<file path="config.mk">
export PLATFORM = asap7
export DESIGN_NAME = sigmoid_uart_requester
export DESIGN_NICKNAME = d
export VERILOG_FILES = /design/src/rtl/sigmoid_uart_requester.sv
export SDC_FILE = /design/constraint.sdc
export NUM_CORES = 1
export LEC_CHECK = 0
export BUFFER_PORTS_ARGS = -buffer_cell BUFx2_ASAP7_75t_R
export CAP_MARGIN = 20
export CORE_MARGIN = 1
export CORE_UTILIZATION = 39
export CORNER = BC
export DETAILED_ROUTE_END_ITERATION = 10
export PLACE_DENSITY_LB_ADDON = 0.08
export SLEW_MARGIN = 10
export SYNTH_ARGS = -nofsm -noshare
export SYNTH_HDL_FRONTEND = slang
export SYNTH_SLANG_ARGS = --single-unit
</file>
<file path="constraint.sdc">
# times in ps, capacitances in fF
create_clock -name i_clk -period 250 [get_ports i_clk]
set_input_delay 37.5 -clock i_clk [delete_from_list [all_inputs] [get_ports i_clk]]
set_output_delay 37.5 -clock i_clk [all_outputs]
set_load 2 [all_outputs]
</file>
<file path="src/rtl/sigmoid_uart_requester.sv">
// -----------------------------------------------------------------------------
// sigmoid_uart_requester
//
// Host-side initiator for the sigmoid-over-UART link. The block accepts one
// operand on a valid/ready port and sends it MSB byte first through a uart_core
// transmitter. It then collects the response bytes LSB byte first into
// o_rsp_data. The result is reported with a one-cycle o_rsp_valid pulse. If the
// line goes quiet for too long, a one-cycle o_rsp_timeout pulse is raised
// instead.
//
// Ports
//   i_clk            system clock
//   i_reset          synchronous, active-high reset
//   i_req_valid      request present
//   o_req_ready      high only while idle
//   i_req_operand    operand, latched on the handshake
//   o_rsp_valid      one-cycle pulse: o_rsp_data complete
//   o_rsp_timeout    one-cycle pulse: response aborted
//   o_rsp_data       assembled response, held until the next request starts
//   o_busy           high whenever a transaction is in progress
//   o_tx_start       one-cycle start pulse to uart_core
//   o_tx_data        byte to send, valid with o_tx_start
//   i_tx_busy        uart_core transmitter busy
//   i_rx_done_tick   one-cycle byte-received strobe
//   i_rx_data        received byte, valid with i_rx_done_tick
// -----------------------------------------------------------------------------
module sigmoid_uart_requester #(
    parameter int NUM_TX_BYTES   = 2,
    parameter int NUM_RX_BYTES   = 6,
    parameter int BUSY_SETTLE    = 3,
    parameter int TIMEOUT_CYCLES = 1000000
) (
    input  logic                      i_clk,
    input  logic                      i_reset,
    input  logic                      i_req_valid,
    output logic                      o_req_ready,
    input  logic [8*NUM_TX_BYTES-1:0] i_req_operand,
    output logic                      o_rsp_valid,
    output logic                      o_rsp_timeout,
    output logic [8*NUM_RX_BYTES-1:0] o_rsp_data,
    output logic                      o_busy,
    output logic                      o_tx_start,
    output logic [7:0]                o_tx_data,
    input  logic                      i_tx_busy,
    input  logic                      i_rx_done_tick,
    input  logic [7:0]                i_rx_data
);

    localparam int TXW    = 8 * NUM_TX_BYTES;
    localparam int RXW    = 8 * NUM_RX_BYTES;
    localparam int TX_CW  = $clog2(NUM_TX_BYTES + 1);
    localparam int RX_CW  = $clog2(NUM_RX_BYTES + 1);
    localparam int SET_CW = (BUSY_SETTLE > 0) ? $clog2(BUSY_SETTLE + 1) : 1;
    localparam int TO_W   = 20;

    localparam logic [TX_CW-1:0]  TX_LAST    = TX_CW'(NUM_TX_BYTES);
    localparam logic [RX_CW-1:0]  RX_LAST    = RX_CW'(NUM_RX_BYTES - 1);
    localparam logic [SET_CW-1:0] SETTLE_END = SET_CW'(BUSY_SETTLE);
    localparam logic [TO_W-1:0]   TO_LAST    = TO_W'(TIMEOUT_CYCLES - 1);

    typedef enum logic [2:0] {
        S_IDLE    = 3'd0,
        S_SETTLE  = 3'd1,
        S_SEND    = 3'd2,
        S_RECV    = 3'd3,
        S_DONE    = 3'd4,
        S_DONE_TO = 3'd5
    } state_t;

    state_t             r_state,       w_state_next;
    logic [SET_CW-1:0]  r_settle,      w_settle_next;
    logic [TX_CW-1:0]   r_tx_cnt,      w_tx_cnt_next;
    logic [RX_CW-1:0]   r_rx_cnt,      w_rx_cnt_next;
    logic [TO_W-1:0]    r_to_cnt,      w_to_cnt_next;
    logic [TXW-1:0]     r_shift,       w_shift_next;
    logic [RXW-1:0]     r_rsp_data,    w_rsp_data_next;
    logic [7:0]         r_tx_data,     w_tx_data_next;
    logic               r_tx_start,    w_tx_start_next;
    logic               r_rsp_valid,   w_rsp_valid_next;
    logic               r_rsp_timeout, w_rsp_timeout_next;
    logic               r_req_ready,   w_req_ready_next;
    logic               r_busy,        w_busy_next;

    always_ff @(posedge i_clk) begin
        if (i_reset) begin
            r_state       <= S_IDLE;
            r_settle      <= '0;
            r_tx_cnt      <= '0;
            r_rx_cnt      <= '0;
            r_to_cnt      <= '0;
            r_shift       <= '0;
            r_rsp_data    <= '0;
            r_tx_data     <= '0;
            r_tx_start    <= 1'b0;
            r_rsp_valid   <= 1'b0;
            r_rsp_timeout <= 1'b0;
            r_req_ready   <= 1'b1;
            r_busy        <= 1'b0;
        end else begin
            r_state       <= w_state_next;
            r_settle      <= w_settle_next;
            r_tx_cnt      <= w_tx_cnt_next;
            r_rx_cnt      <= w_rx_cnt_next;
            r_to_cnt      <= w_to_cnt_next;
            r_shift       <= w_shift_next;
            r_rsp_data    <= w_rsp_data_next;
            r_tx_data     <= w_tx_data_next;
            r_tx_start    <= w_tx_start_next;
            r_rsp_valid   <= w_rsp_valid_next;
            r_rsp_timeout <= w_rsp_timeout_next;
            r_req_ready   <= w_req_ready_next;
            r_busy        <= w_busy_next;
        end
    end

    // Pulse outputs are computed for the state being entered, so they are
    // high exactly while the registered state is SEND / DONE / DONE_TO.
    always_comb begin
        w_state_next       = r_state;
        w_settle_next      = r_settle;
        w_tx_cnt_next      = r_tx_cnt;
        w_rx_cnt_next      = r_rx_cnt;
        w_to_cnt_next      = r_to_cnt;
        w_shift_next       = r_shift;
        w_rsp_data_next    = r_rsp_data;
        w_tx_data_next     = r_tx_data;
        w_tx_start_next    = 1'b0;
        w_rsp_valid_next   = 1'b0;
        w_rsp_timeout_next = 1'b0;

        case (r_state)
            S_IDLE: begin
                if (i_req_valid) begin
                    w_shift_next    = i_req_operand;
                    w_rsp_data_next = '0;
                    w_settle_next   = '0;
                    w_tx_cnt_next   = '0;
                    w_rx_cnt_next   = '0;
                    w_to_cnt_next   = '0;
                    w_state_next    = S_SETTLE;
                end
            end

            S_SETTLE: begin
                // Give uart_core time to raise tx_busy before trusting it low.
                if (r_settle != SETTLE_END) begin
                    w_settle_next = r_settle + SET_CW'(1);
                end else if (!i_tx_busy) begin
                    w_state_next    = S_SEND;
                    w_tx_start_next = 1'b1;
                    w_tx_data_next  = r_shift[TXW-1 -: 8];
                    w_shift_next    = r_shift << 8;
                    if (r_tx_cnt != TX_LAST) begin
                        w_tx_cnt_next = r_tx_cnt + TX_CW'(1);
                    end
                end
            end

            S_SEND: begin
                if (r_tx_cnt == TX_LAST) begin
                    w_rx_cnt_next = '0;
                    w_to_cnt_next = '0;
                    w_state_next  = S_RECV;
                end else begin
                    w_settle_next = '0;
                    w_state_next  = S_SETTLE;
                end
            end

            S_RECV: begin
                // A byte arriving on the expiry cycle takes priority.
                if (i_rx_done_tick) begin
                    for (int i = 0; i < NUM_RX_BYTES; i++) begin
                        if (r_rx_cnt == RX_CW'(i)) begin
                            w_rsp_data_next[8*i +: 8] = i_rx_data;
                        end
                    end
                    w_rx_cnt_next = r_rx_cnt + RX_CW'(1);
                    w_to_cnt_next = '0;
                    if (r_rx_cnt == RX_LAST) begin
                        w_state_next     = S_DONE;
                        w_rsp_valid_next = 1'b1;
                    end
                end else if (r_to_cnt == TO_LAST) begin
                    w_state_next       = S_DONE_TO;
                    w_rsp_timeout_next = 1'b1;
                end else begin
                    w_to_cnt_next = r_to_cnt + TO_W'(1);
                end
            end

            S_DONE:    w_state_next = S_IDLE;
            S_DONE_TO: w_state_next = S_IDLE;
            default:   w_state_next = S_IDLE;
        endcase

        w_req_ready_next = (w_state_next == S_IDLE);
        w_busy_next      = (w_state_next != S_IDLE);
    end

    assign o_req_ready   = r_req_ready;
    assign o_rsp_valid   = r_rsp_valid;
    assign o_rsp_timeout = r_rsp_timeout;
    assign o_rsp_data    = r_rsp_data;
    assign o_busy        = r_busy;
    assign o_tx_start    = r_tx_start;
    assign o_tx_data     = r_tx_data;

endmodule

</file>
==> results of run 1 <==
-- cell usage after synthesis (3+ instances only) --
cell type	instances	area, µm²
AND2x2	56	4.90
AND3x1	12	1.05
AND4x1	7	0.714
AO21x1	13	1.14
AO22x1	5	0.656
AOI211x1	11	1.92
AOI21x1	13	1.52
BUFx2	23	1.68
BUFx3	9	0.787
DFFHQNx1	107	31.2
INVx1	88	3.85
NAND2x1	37	3.24
NOR2x1	20	1.75
NOR3x1	3	0.481
OA211x2	23	2.68
OA21x2	16	1.63
OAI21x1	12	1.40
OAI22x1	48	7.00
OR2x2	11	0.962
OR3x1	22	1.92
OR4x1	6	0.612
OR4x2	4	0.467
OR5x1	3	0.350
-- per-stage QoR --
step | setup WS, ps | std cells | total power, µW | utilization [%] | instance area [µm²]
6_report | 13.5 | 753 | 1190 | 45.5 | 84.0
3_5_place_dp | 13.7 | 737 | 820 | 44.5 | 82.0
5_1_grt | 7.94 | 753 | 1230 | 45.5 | 84.0
4_1_cts | 14.2 | 753 | 1200 | 45.5 | 84.0
3_3_place_gp | 13.4 | 737 | 820 | 44.5 | 82.0
2_1_floorplan | 2.09 | 560 | 798 | - | 73.3
-- worst max-delay path, delay by kind of cell, from the launching register on --
kind,cells,cell delay [ps]
flip-flops,1,47
XOR/XNOR,1,25
AND/OR/NAND/NOR,5,155
-- cell usage in the layout, fill, tap and decap left out, types with 5 or more instances in the layout --
cell type    n
DFFHQNx1   107
BUFx2       89
INVx1       88
AND2x2      56
OAI22x1     48
NAND2x1     37
OA211x2     23
OR3x1       22
NOR2x1      20
BUFx3       20
OA21x2      16
AO21x1      13
AOI21x1     13
OAI21x1     12
AND3x1      12
AOI211x1    11
OR2x2       11
BUFx4        9
AND4x1       7
OR4x1        6
AO22x1       5
-- metal layers --
metal | share of wire (%) | vias up
M4 | 7.0 | 50
M2 | 43 | 2617
M6 | 0 | 0
M1 | - | 2055
M3 | 46 | 213
M7 | 0 | -
M5 | 3.2 | 0
-- cell type report --
cell class | instances | area, µm² | area share [%]
Tap cell | 100 | 2.92 | 3.47
Multi-Input combinational cell | 331 | 35.6 | 42.4
Clock buffer | 15 | 1.85 | 2.20
Clock inverter | 1 | 0.117 | 0.139
Timing Repair Buffer | 110 | 8.38 | 9.98
Sequential cell | 107 | 31.2 | 37.1
Inverter | 89 | 3.91 | 4.65
-- flip-flops by register name, summed over array words and instances, names as in the netlist, 2 cells and up --
name,count
o_rsp_data,48
r_to_cnt,20
r_shift,16
o_tx_data,8
r_rx_cnt,3
r_state,3
r_settle,2
r_tx_cnt,2
-- logic make-up (layout without fill, tap and decap cells) --
group	Yosys count	after routing	synth area share, %
AOI/OAI and AO/OA	142	142	24.8
xor gates and xnor gates	2	2	0.438
buffers and inverters	122	215	8.85
DFF	107	107	42.6
and+or+nand+nor	187	187	23.4
-- worst paths after layout --
path	to	slack, ps	cells past startpoint
hold / removal	o_busy$_SDFF_PP0_	10	3
setup reg to reg	r_to_cnt[14]$_SDFFE_PP0P_	13	6
setup / recovery	r_to_cnt[14]$_SDFFE_PP0P_	13	6
hold reg to reg	r_shift[12]$_SDFFE_PP0P_	42	1
-- report_power, final --
group	switching, µW	internal (µW)	leakage (µW)
logic	85.3	46.2	0.0324
clock network	216	183	0.00159
registers	8.04	653	0.0176
total	309	882	0.0516
==> impl_metrics.py, run 1 <==
metrics = {
    "outcome": {
        "status": "completed",
    },
    "place": {
        "port_buffers": 89,
        "gp_congestion": 0.538,
        "dp_hpwl_um": 1050,
    },
    "floorplanning": {
        "rows": 50,
        "coreArea_um2": 184,
        "io_pins": 90,
        "dieArea_um2": 247,
        "fp.dieH_um": 15.7,
        "die_w_um": 15.7,
        "start_util_pct": 39.7,
    },
    "timing": {
        "setup_viol": 0,
        "worst_slew_pin_slew_ps": 121,
        "layout_min_cycle_time_ps": 237,
        "hold_ws_ps": 9.87,
        "final_max_slew_viol_count": 0,
        "rsz0062_at_grt": "no",
        "finClkSkew_ps": 5.36,
        "fmax_mhz": 4230,
        "hold_viol": 0,
        "maxSlewHeadroom_pct": 62.2,
        "fin_tns_setup_ps": 0,
        "period_share_pct": 94.6,
    },
    "min_path": {
        "hold_path.class": "in -> reg",
        "min_from": "i_req_valid",
    },
    "setup_path": {
        "r2r-start": "r_to_cnt[2]$_SDFFE_PP0P_",
        "cp_slowest_cell": "DFFHQNx1",
        "crit_chain": "OR4x2, OR4x2, OR3x2, OR5x1, XOR2x2, AND2x2",
        "critPathRequiredTime_ps": 292,
        "cp_common_cell": "OR4x2",
        "crit_type": "reg -> reg",
        "critPathLaunch": "r_to_cnt[2]$_SDFFE_PP0P_",
        "cp-start-kind": "flop",
        "endpoint_kind": "flop",
        "slowest_delay_ps": 47,
        "path_max_fanout": 5,
        "arrival_ps": 279,
    },
    "logic_synthesis": {
        "ys_seq_area_share_pct": 42.6,
        "syn_nets": 589,
        "synth_warnings": 1,
        "avgSynthCellArea_um2": 0.131,
        "synthesis.area_um2": 73.3,
        "ys.flop_type": "DFFHQNx1",
        "ys_ff_latch": 107,
        "ys_types": 32,
        "synthArstFlopShare_pct": 0,
        "synthCells": 560,
    },
    "grt": {
        "m2_usage_pct": 17.5,
        "use_m3_pct": 14.0,
        "grt-ovfl-total": 0,
        "grt_util_m4_pct": 2.15,
        "busiest_layer": "M2",
        "grt_max_degree": 65,
        "grt_pass1_wl_um": 2330,
        "grt_pass1_vias": 4711,
        "grt_usage_pct": 7.34,
    },
    "cts": {
        "ctsResizeCount": 0,
        "cts_buffer_depth": 2,
        "cts_tree": "done",
        "post-cts-setup-buffers": 0,
        "ctsHoldBuffers": 0,
        "clk_pin_slew_ps": 25,
        "cts_root_buffer": "BUFx4",
        "insertion_delay_ps": 52,
        "htreeDepth": 3,
        "cts_sinks": 107,
        "cts_buffers": 9,
    },
    "detailed_routing": {
        "m4_length_um": 102,
        "dr.pass1.iters": 4,
        "first_iter_violations": 140,
        "wl_per_cell_um": 1.92,
        "ant_nets": 0,
        "wl_m2_um": 629,
        "drt_wl_total_um": 1450,
        "via_count": 4935,
        "vias_per_cell": 6.55,
        "wl_m3_um": 670,
        "drc_errors": 0,
    },
    "flow_run": {
        "maxCapViolCount": 0,
    },
    "power": {
        "power_density_nw_per_um2": 14200,
        "vdd_drop_max_v": 0.00403,
        "power.leakage_uw": 0.0516,
    },
    "layout": {
        "diodes": 0,
        "drive_above_1_share_pct": 37.4,
        "nFillCells": 979,
        "syn_to_final_growth_pct": 14.6,
        "finalNetCount": 677,
    },
}
No activity file was read; power rests on OpenSTA's default activity.
==> inputs of run 2 (changes only) <==
--- a/config.mk
+++ b/config.mk
@@ -5,6 +5,7 @@
 export SDC_FILE = /design/constraint.sdc
 export NUM_CORES = 1
 export LEC_CHECK = 0
+export ABC_AREA = 1
 export BUFFER_PORTS_ARGS = -buffer_cell BUFx2_ASAP7_75t_R
 export CAP_MARGIN = 20
 export CORE_MARGIN = 1
==> run 2 against run 1 <==
- wire length increased by 12%
- first-iteration DRC count fell by 56%
- final area is 9.5% higher
- die area is 9.5% higher
- clock skew decreased by 1.4 ps
- sequential cell count is the same
- combinational power grew 20%
- fmax decreased by 0.88%
- highest routed layer unchanged
==> impl_metrics.py, run 2 <==
metrics = {
    "logic_synthesis": {
        "synth_warnings": 1,
        "synthesis.area_um2": 81.3,
        "synthArstFlopShare_pct": 0,
        "synth_top_area_share_pct": 38.4,
        "synth_area_leader_cell": "DFFHQNx1",
        "ys_seq_area_share_pct": 38.4,
        "syn_nets": 708,
        "ys_types": 29,
        "ys.flop_type": "DFFHQNx1",
        "ys_ff_latch": 107,
        "avgSynthCellArea_um2": 0.120,
        "synth_top_cells_by_count": "DFFHQNx1, INVx1, NOR2x1",
        "synthCells": 679,
        "synthTopCellsByArea": "DFFHQNx1, NOR2x1, AND3x1, OA21x2, NAND2x1",
        "post-synth-top-count-cell": "DFFHQNx1",
    },
    "power": {
        "vdd_drop_max_v": 0.00391,
        "power_density_nw_per_um2": 13500,
        "power.leakage_uw": 0.0579,
        "total_power_uw": 1240,
    },
    "timing": {
        "layout_min_cycle_time_ps": 239,
        "hold_ws_ps": 4.19,
        "rsz0062_at_grt": "no",
        "maxSlewHeadroom_pct": 71.5,
        "fmax_mhz": 4190,
        "timing.final.ws_setup_ps": 11.4,
        "worst_slew_pin_slew_ps": 91.1,
        "hold_viol": 0,
        "period_share_pct": 95.4,
        "final_max_slew_viol_count": 0,
        "fin_tns_setup_ps": 0,
        "finClkSkew_ps": 3.97,
        "setup_viol": 0,
    },
    "flow_run": {
        "maxCapViolCount": 0,
    },
    "cts": {
        "clk_pin_slew_ps": 23,
        "insertion_delay_ps": 50,
        "cts_root_buffer": "BUFx4",
        "htreeDepth": 3,
        "cts_buffers": 9,
        "cts_sinks": 107,
        "cts_tree": "done",
        "cts_buffer_depth": 2,
    },
    "min_path": {
        "min_from": "i_reset",
        "hold_path.class": "in -> reg",
    },
    "layout": {
        "syn_to_final_growth_pct": 13.1,
        "largest_reg_flops": 48,
        "final_cell_mix": "DFFHQNx1, INVx1, BUFx2",
        "final_common_cell": "DFFHQNx1",
        "diodes": 0,
        "finalNetCount": 791,
        "drive_above_1_share_pct": 31.9,
    },
    "setup_path": {
        "endpoint_kind": "flop",
        "crit_type": "reg -> reg",
        "critPathRequiredTime_ps": 291,
        "critPathLaunch": "r_state[1]$_SDFF_PP0_",
        "path_max_fanout": 15,
        "cp-start-kind": "flop",
        "arrival_ps": 279,
        "r2r-start": "r_state[1]$_SDFF_PP0_",
    },
    "floorplanning": {
        "start_util_pct": 39.6,
        "fp.dieH_um": 16.4,
        "coreArea_um2": 206,
        "rows": 53,
        "dieArea_um2": 270,
        "io_pins": 90,
        "die_w_um": 16.4,
    },
    "place": {
        "gp_congestion": 0.547,
        "dp_hpwl_um": 1180,
        "port_buffers": 89,
        "pre_cts_ws_ps": 2.41,
    },
    "detailed_routing": {
        "ant_nets": 0,
        "wl_m2_um": 709,
        "via_count": 5584,
        "wl_per_cell_um": 1.85,
        "drc_errors": 0,
        "drt_wl_total_um": 1620,
        "wl_m3_um": 751,
        "m4_length_um": 104,
        "vias_per_cell": 6.40,
        "first_iter_violations": 61,
        "dr.pass1.iters": 3,
    },
    "outcome": {
        "status": "completed",
    },
    "grt": {
        "grt_max_degree": 40,
        "grt-ovfl-total": 0,
        "grt_pass1_wl_um": 2580,
        "grt_pass1_vias": 5240,
        "grt_usage_pct": 7.47,
    },
}
[run 2: changes by cell type in the layout (fill, tap and decap cells not counted), moves of 10 or more]
cell / change
OA21x2: +53
AND3x1: +66
NAND2x1: +16
OR3x1: -22
OAI22x1: -48
NAND3x1: +11
AOI21x1: +11
NOR2x1: +67
OA211x2: -14
AO21x1: +23
INVx1: +13
OR2x2: -10
AND2x2: -41
[run 2: metrics by stage]
stage               std cells  instance area (µm²)  util [%]
floorplan                 679                 81.3         -
global placement          857                 89.6      43.6
detailed placement        857                 89.6      43.6
CTS                       873                 91.9      44.7
global route              873                 92.0      44.7
finish                    873                 92.0      44.7
[run 2: kinds of logic after synthesis]
group,synth area share [%]
XOR/XNOR,0.197
flip-flops,38.4
buffers and inverters,10.0
AND/OR/NAND/NOR,31.5
AO/OA/AOI/OAI,20.0
[run 2: worst paths after layout]
kind                                     to  slack (ps)  cells after the start
setup / recovery  r_to_cnt[14]$_SDFFE_PP0P_          11                     10
hold / removal     r_to_cnt[5]$_SDFFE_PP0P_           4                      2
setup reg to reg  r_to_cnt[14]$_SDFFE_PP0P_          11                     10
hold reg to reg   r_to_cnt[17]$_SDFFE_PP0P_          38                      1
[run 2: area by class of cell]
cell class	instances	area, µm²
flip-flops and latches	107	31.2
multi-input cells	427	42.0
inverters	107	4.84
fillers	1079	114
repair buffers	110	8.50
clock buffers	13	1.78
clock inverters	3	0.496
well taps	106	3.09
[run 2: worst max-delay path, stage by stage (launching register included)]
cell and delay, ps:
DFFHQNx1 57, NAND2x2 21, NOR2x1 21, NAND2x2 17, INVx2 11, AOI21x1 22, OAI21x1 12, BUFx3 28
NOR2x1 14, NAND2x1 9, AOI21x1 9
[run 2: what timing repair did]
item / CTS / global route
resized for setup: 0 / 6
hold buffers: 0 / 0
endpoints found under the setup margin: 0 / 36
setup buffers: 0 / 0
[run 2: where the power goes]
group | switching (µW) | internal, µW | total, µW
clock | 229 | 191 | 420
sequential | 9.15 | 658 | 667
combinational | 101 | 55.5 | 157
total | 340 | 904 | 1240
[run 2: routing by layer]
| metal | vias up | share of wire, % | global-route usage, % |
|---|---|---|---|
| M6 | 0 | 0 | 0 |
| M5 | 0 | 3.2 | 2.25 |
| M4 | 52 | 6.4 | 2.08 |
| M7 | - | 0 | 0 |
| M3 | 198 | 46 | 14.4 |
| M1 | 2339 | - | - |
| M2 | 2995 | 44 | 17.8 |
==> inputs of run 3 (changes only) <==
--- a/config.mk
+++ b/config.mk
@@ -9,11 +9,11 @@
 export BUFFER_PORTS_ARGS = -buffer_cell BUFx2_ASAP7_75t_R
 export CAP_MARGIN = 20
 export CORE_MARGIN = 1
-export CORE_UTILIZATION = 39
+export CORE_UTILIZATION = 52
 export CORNER = BC
 export DETAILED_ROUTE_END_ITERATION = 10
+export GPL_ROUTABILITY_DRIVEN = 0
 export PLACE_DENSITY_LB_ADDON = 0.08
-export SLEW_MARGIN = 10
 export SYNTH_ARGS = -nofsm -noshare
 export SYNTH_HDL_FRONTEND = slang
 export SYNTH_SLANG_ARGS = --single-unit
==> run 3 against run 2 <==
- sequential cell count did not move
- clock skew barely moved
- register-to-register slack improved by 3 ps
- worst setup slack improved by 3.2 ps
- critical path depth fell by 2
- clock-buffer cell count rose by 1
==> impl_metrics.py, run 3 (synthesized netlist as in run 2, its figures left out) <==
metrics = {
    "outcome": {
        "status": "completed",
    },
    "layout": {
        "drive_above_1_share_pct": 31.1,
        "final_area_um2": 91.5,
        "syn_to_final_growth_pct": 12.5,
        "final_common_cell": "DFFHQNx1",
        "final_cell_mix": "DFFHQNx1, INVx1, BUFx2",
        "largest_reg_flops": 48,
        "finalNetCount": 792,
        "diodes": 0,
        "final_util_pct": 59.1,
    },
    "grt": {
        "grt-ovfl-total": 0,
        "grt_max_degree": 39,
        "grt_pass1_wl_um": 2470,
        "grt_pass1_vias": 5265,
        "grt_usage_pct": 8.99,
    },
    "detailed_routing": {
        "drt_wl_total_um": 1520,
        "via_count": 5638,
        "first_iter_violations": 107,
        "vias_per_cell": 6.56,
        "wl_per_cell_um": 1.77,
        "drc_errors": 0,
        "ant_nets": 0,
        "dr.pass1.iters": 3,
    },
    "power": {
        "total_power_uw": 1290,
        "power_frac_seq_pct": 51.8,
        "combPwrFrac_pct": 12.0,
        "power.leakage_uw": 0.0579,
        "sw_frac_of_total_pct": 26.3,
        "p_sw_uw": 338,
        "p_clk_share_pct": 36.2,
        "vdd_drop_max_v": 0.00426,
        "power_density_nw_per_um2": 14100,
        "p_int_uw": 949,
    },
    "cts": {
        "cts_sinks": 107,
        "ctsHoldBuffers": 0,
        "clk_pin_slew_ps": 23,
        "post-cts-setup-buffers": 0,
        "cts_root_buffer": "BUFx4",
        "htreeDepth": 3,
        "cts_tree": "done",
        "cts_buffer_depth": 2,
        "insertion_delay_ps": 51,
        "cts_buffers": 9,
        "ctsResizeCount": 0,
    },
    "setup_path": {
        "crit_type": "reg -> reg",
        "cpLargestDelayFamily": "simple AND/OR/NAND/NOR gates",
        "critPathRequiredTime_ps": 301,
        "cp-start-kind": "flop",
        "path_buf_inv": 1,
        "arrival_ps": 287,
        "endpoint_kind": "flop",
        "crit_chain": "NAND2x2, NOR2x1, NAND2x2, INVx2, NOR2x2, AND3x1, NOR2x1, OA21x2",
        "slowest_delay_ps": 56,
        "path_max_fanout": 16,
        "cp_slowest_cell": "DFFHQNx1",
    },
    "timing": {
        "setup_viol": 0,
        "finClkSkew_ps": 3.96,
        "rsz0062_at_grt": "no",
        "worst_slew_pin_slew_ps": 76.5,
        "fin_tns_setup_ps": 0,
        "hold_viol": 0,
        "layout_min_cycle_time_ps": 235,
        "final_max_slew_viol_count": 0,
        "period_share_pct": 94.2,
        "maxSlewHeadroom_pct": 76.1,
        "fmax_mhz": 4250,
    },
    "floorplanning": {
        "start_util_pct": 52.5,
        "fp.dieH_um": 14.5,
        "dieArea_um2": 210,
        "io_pins": 90,
        "rows": 46,
        "coreArea_um2": 155,
        "die_w_um": 14.5,
    },
    "place": {
        "port_buffers": 89,
        "dp_hpwl_um": 1110,
        "placed_area_um2": 89.1,
    },
    "min_path": {
        "hold_path.class": "in -> reg",
    },
    "flow_run": {
        "maxCapViolCount": 0,
    },
}
run 3: power by group through the flow:
stage,Combinational [µW],Clock [µW],Sequential [µW]
6_report,154,467,667
5_1_grt,162,489,668
4_1_cts,155,472,667
3_5_place_dp,154,0,693
3_3_place_gp,153,0,693
2_1_floorplan,139,0,693
run 3: path summary, 6_finish.rpt:
kind,slack [ps],to,cells after the start,from
setup / recovery,15,o_rsp_data[19]$_SDFFE_PP0P_,8,r_state[2]$_SDFF_PP0_
hold / removal,7,r_shift[3]$_SDFFE_PP0P_,3,i_req_operand[3]
setup reg to reg,15,o_rsp_data[19]$_SDFFE_PP0P_,8,r_state[2]$_SDFF_PP0_
hold reg to reg,38,r_to_cnt[17]$_SDFFE_PP0P_,1,r_to_cnt[17]$_SDFFE_PP0P_
run 3: routing by layer:
| metal | GRT usage (%) | routed length (µm) | vias up |
|---|---|---|---|
| M1 | - | - | 2341 |
| M2 | 20.9 | 630 | 2989 |
| M3 | 17.5 | 731 | 253 |
| M4 | 2.89 | 116 | 53 |
| M5 | 2.46 | 42 | 2 |
| M6 | 0 | 0 | 0 |
| M7 | 0 | 0 | - |
run 3: worst min-delay path, cell delays in order:
cell and delay (ps):
BUFx2 10, AO21x1 13, AND3x1 10
run 3: final cells by class:
type                    instances  area (µm²)
well taps                      92        2.68
repair buffers                111        8.41
flip-flops and latches        107        31.2
fillers                       881        63.4
inverters                     107        4.83
clock buffers                  14        2.17
multi-input cells             427        42.0
clock inverters                 2       0.233
run 3: metrics by stage:
| stage | worst slack (ps) | instances | hold slack (ps) |
|---|---|---|---|
| global route | 3.56 | 860 | 3.49 |
| global placement | 17.7 | 844 | 36.5 |
| detailed placement | 12.8 | 844 | 37.1 |
| finish | 14.5 | 860 | 7.28 |
| floorplan | 29.4 | 679 | 35.5 |
| CTS | 14.9 | 860 | 5.57 |
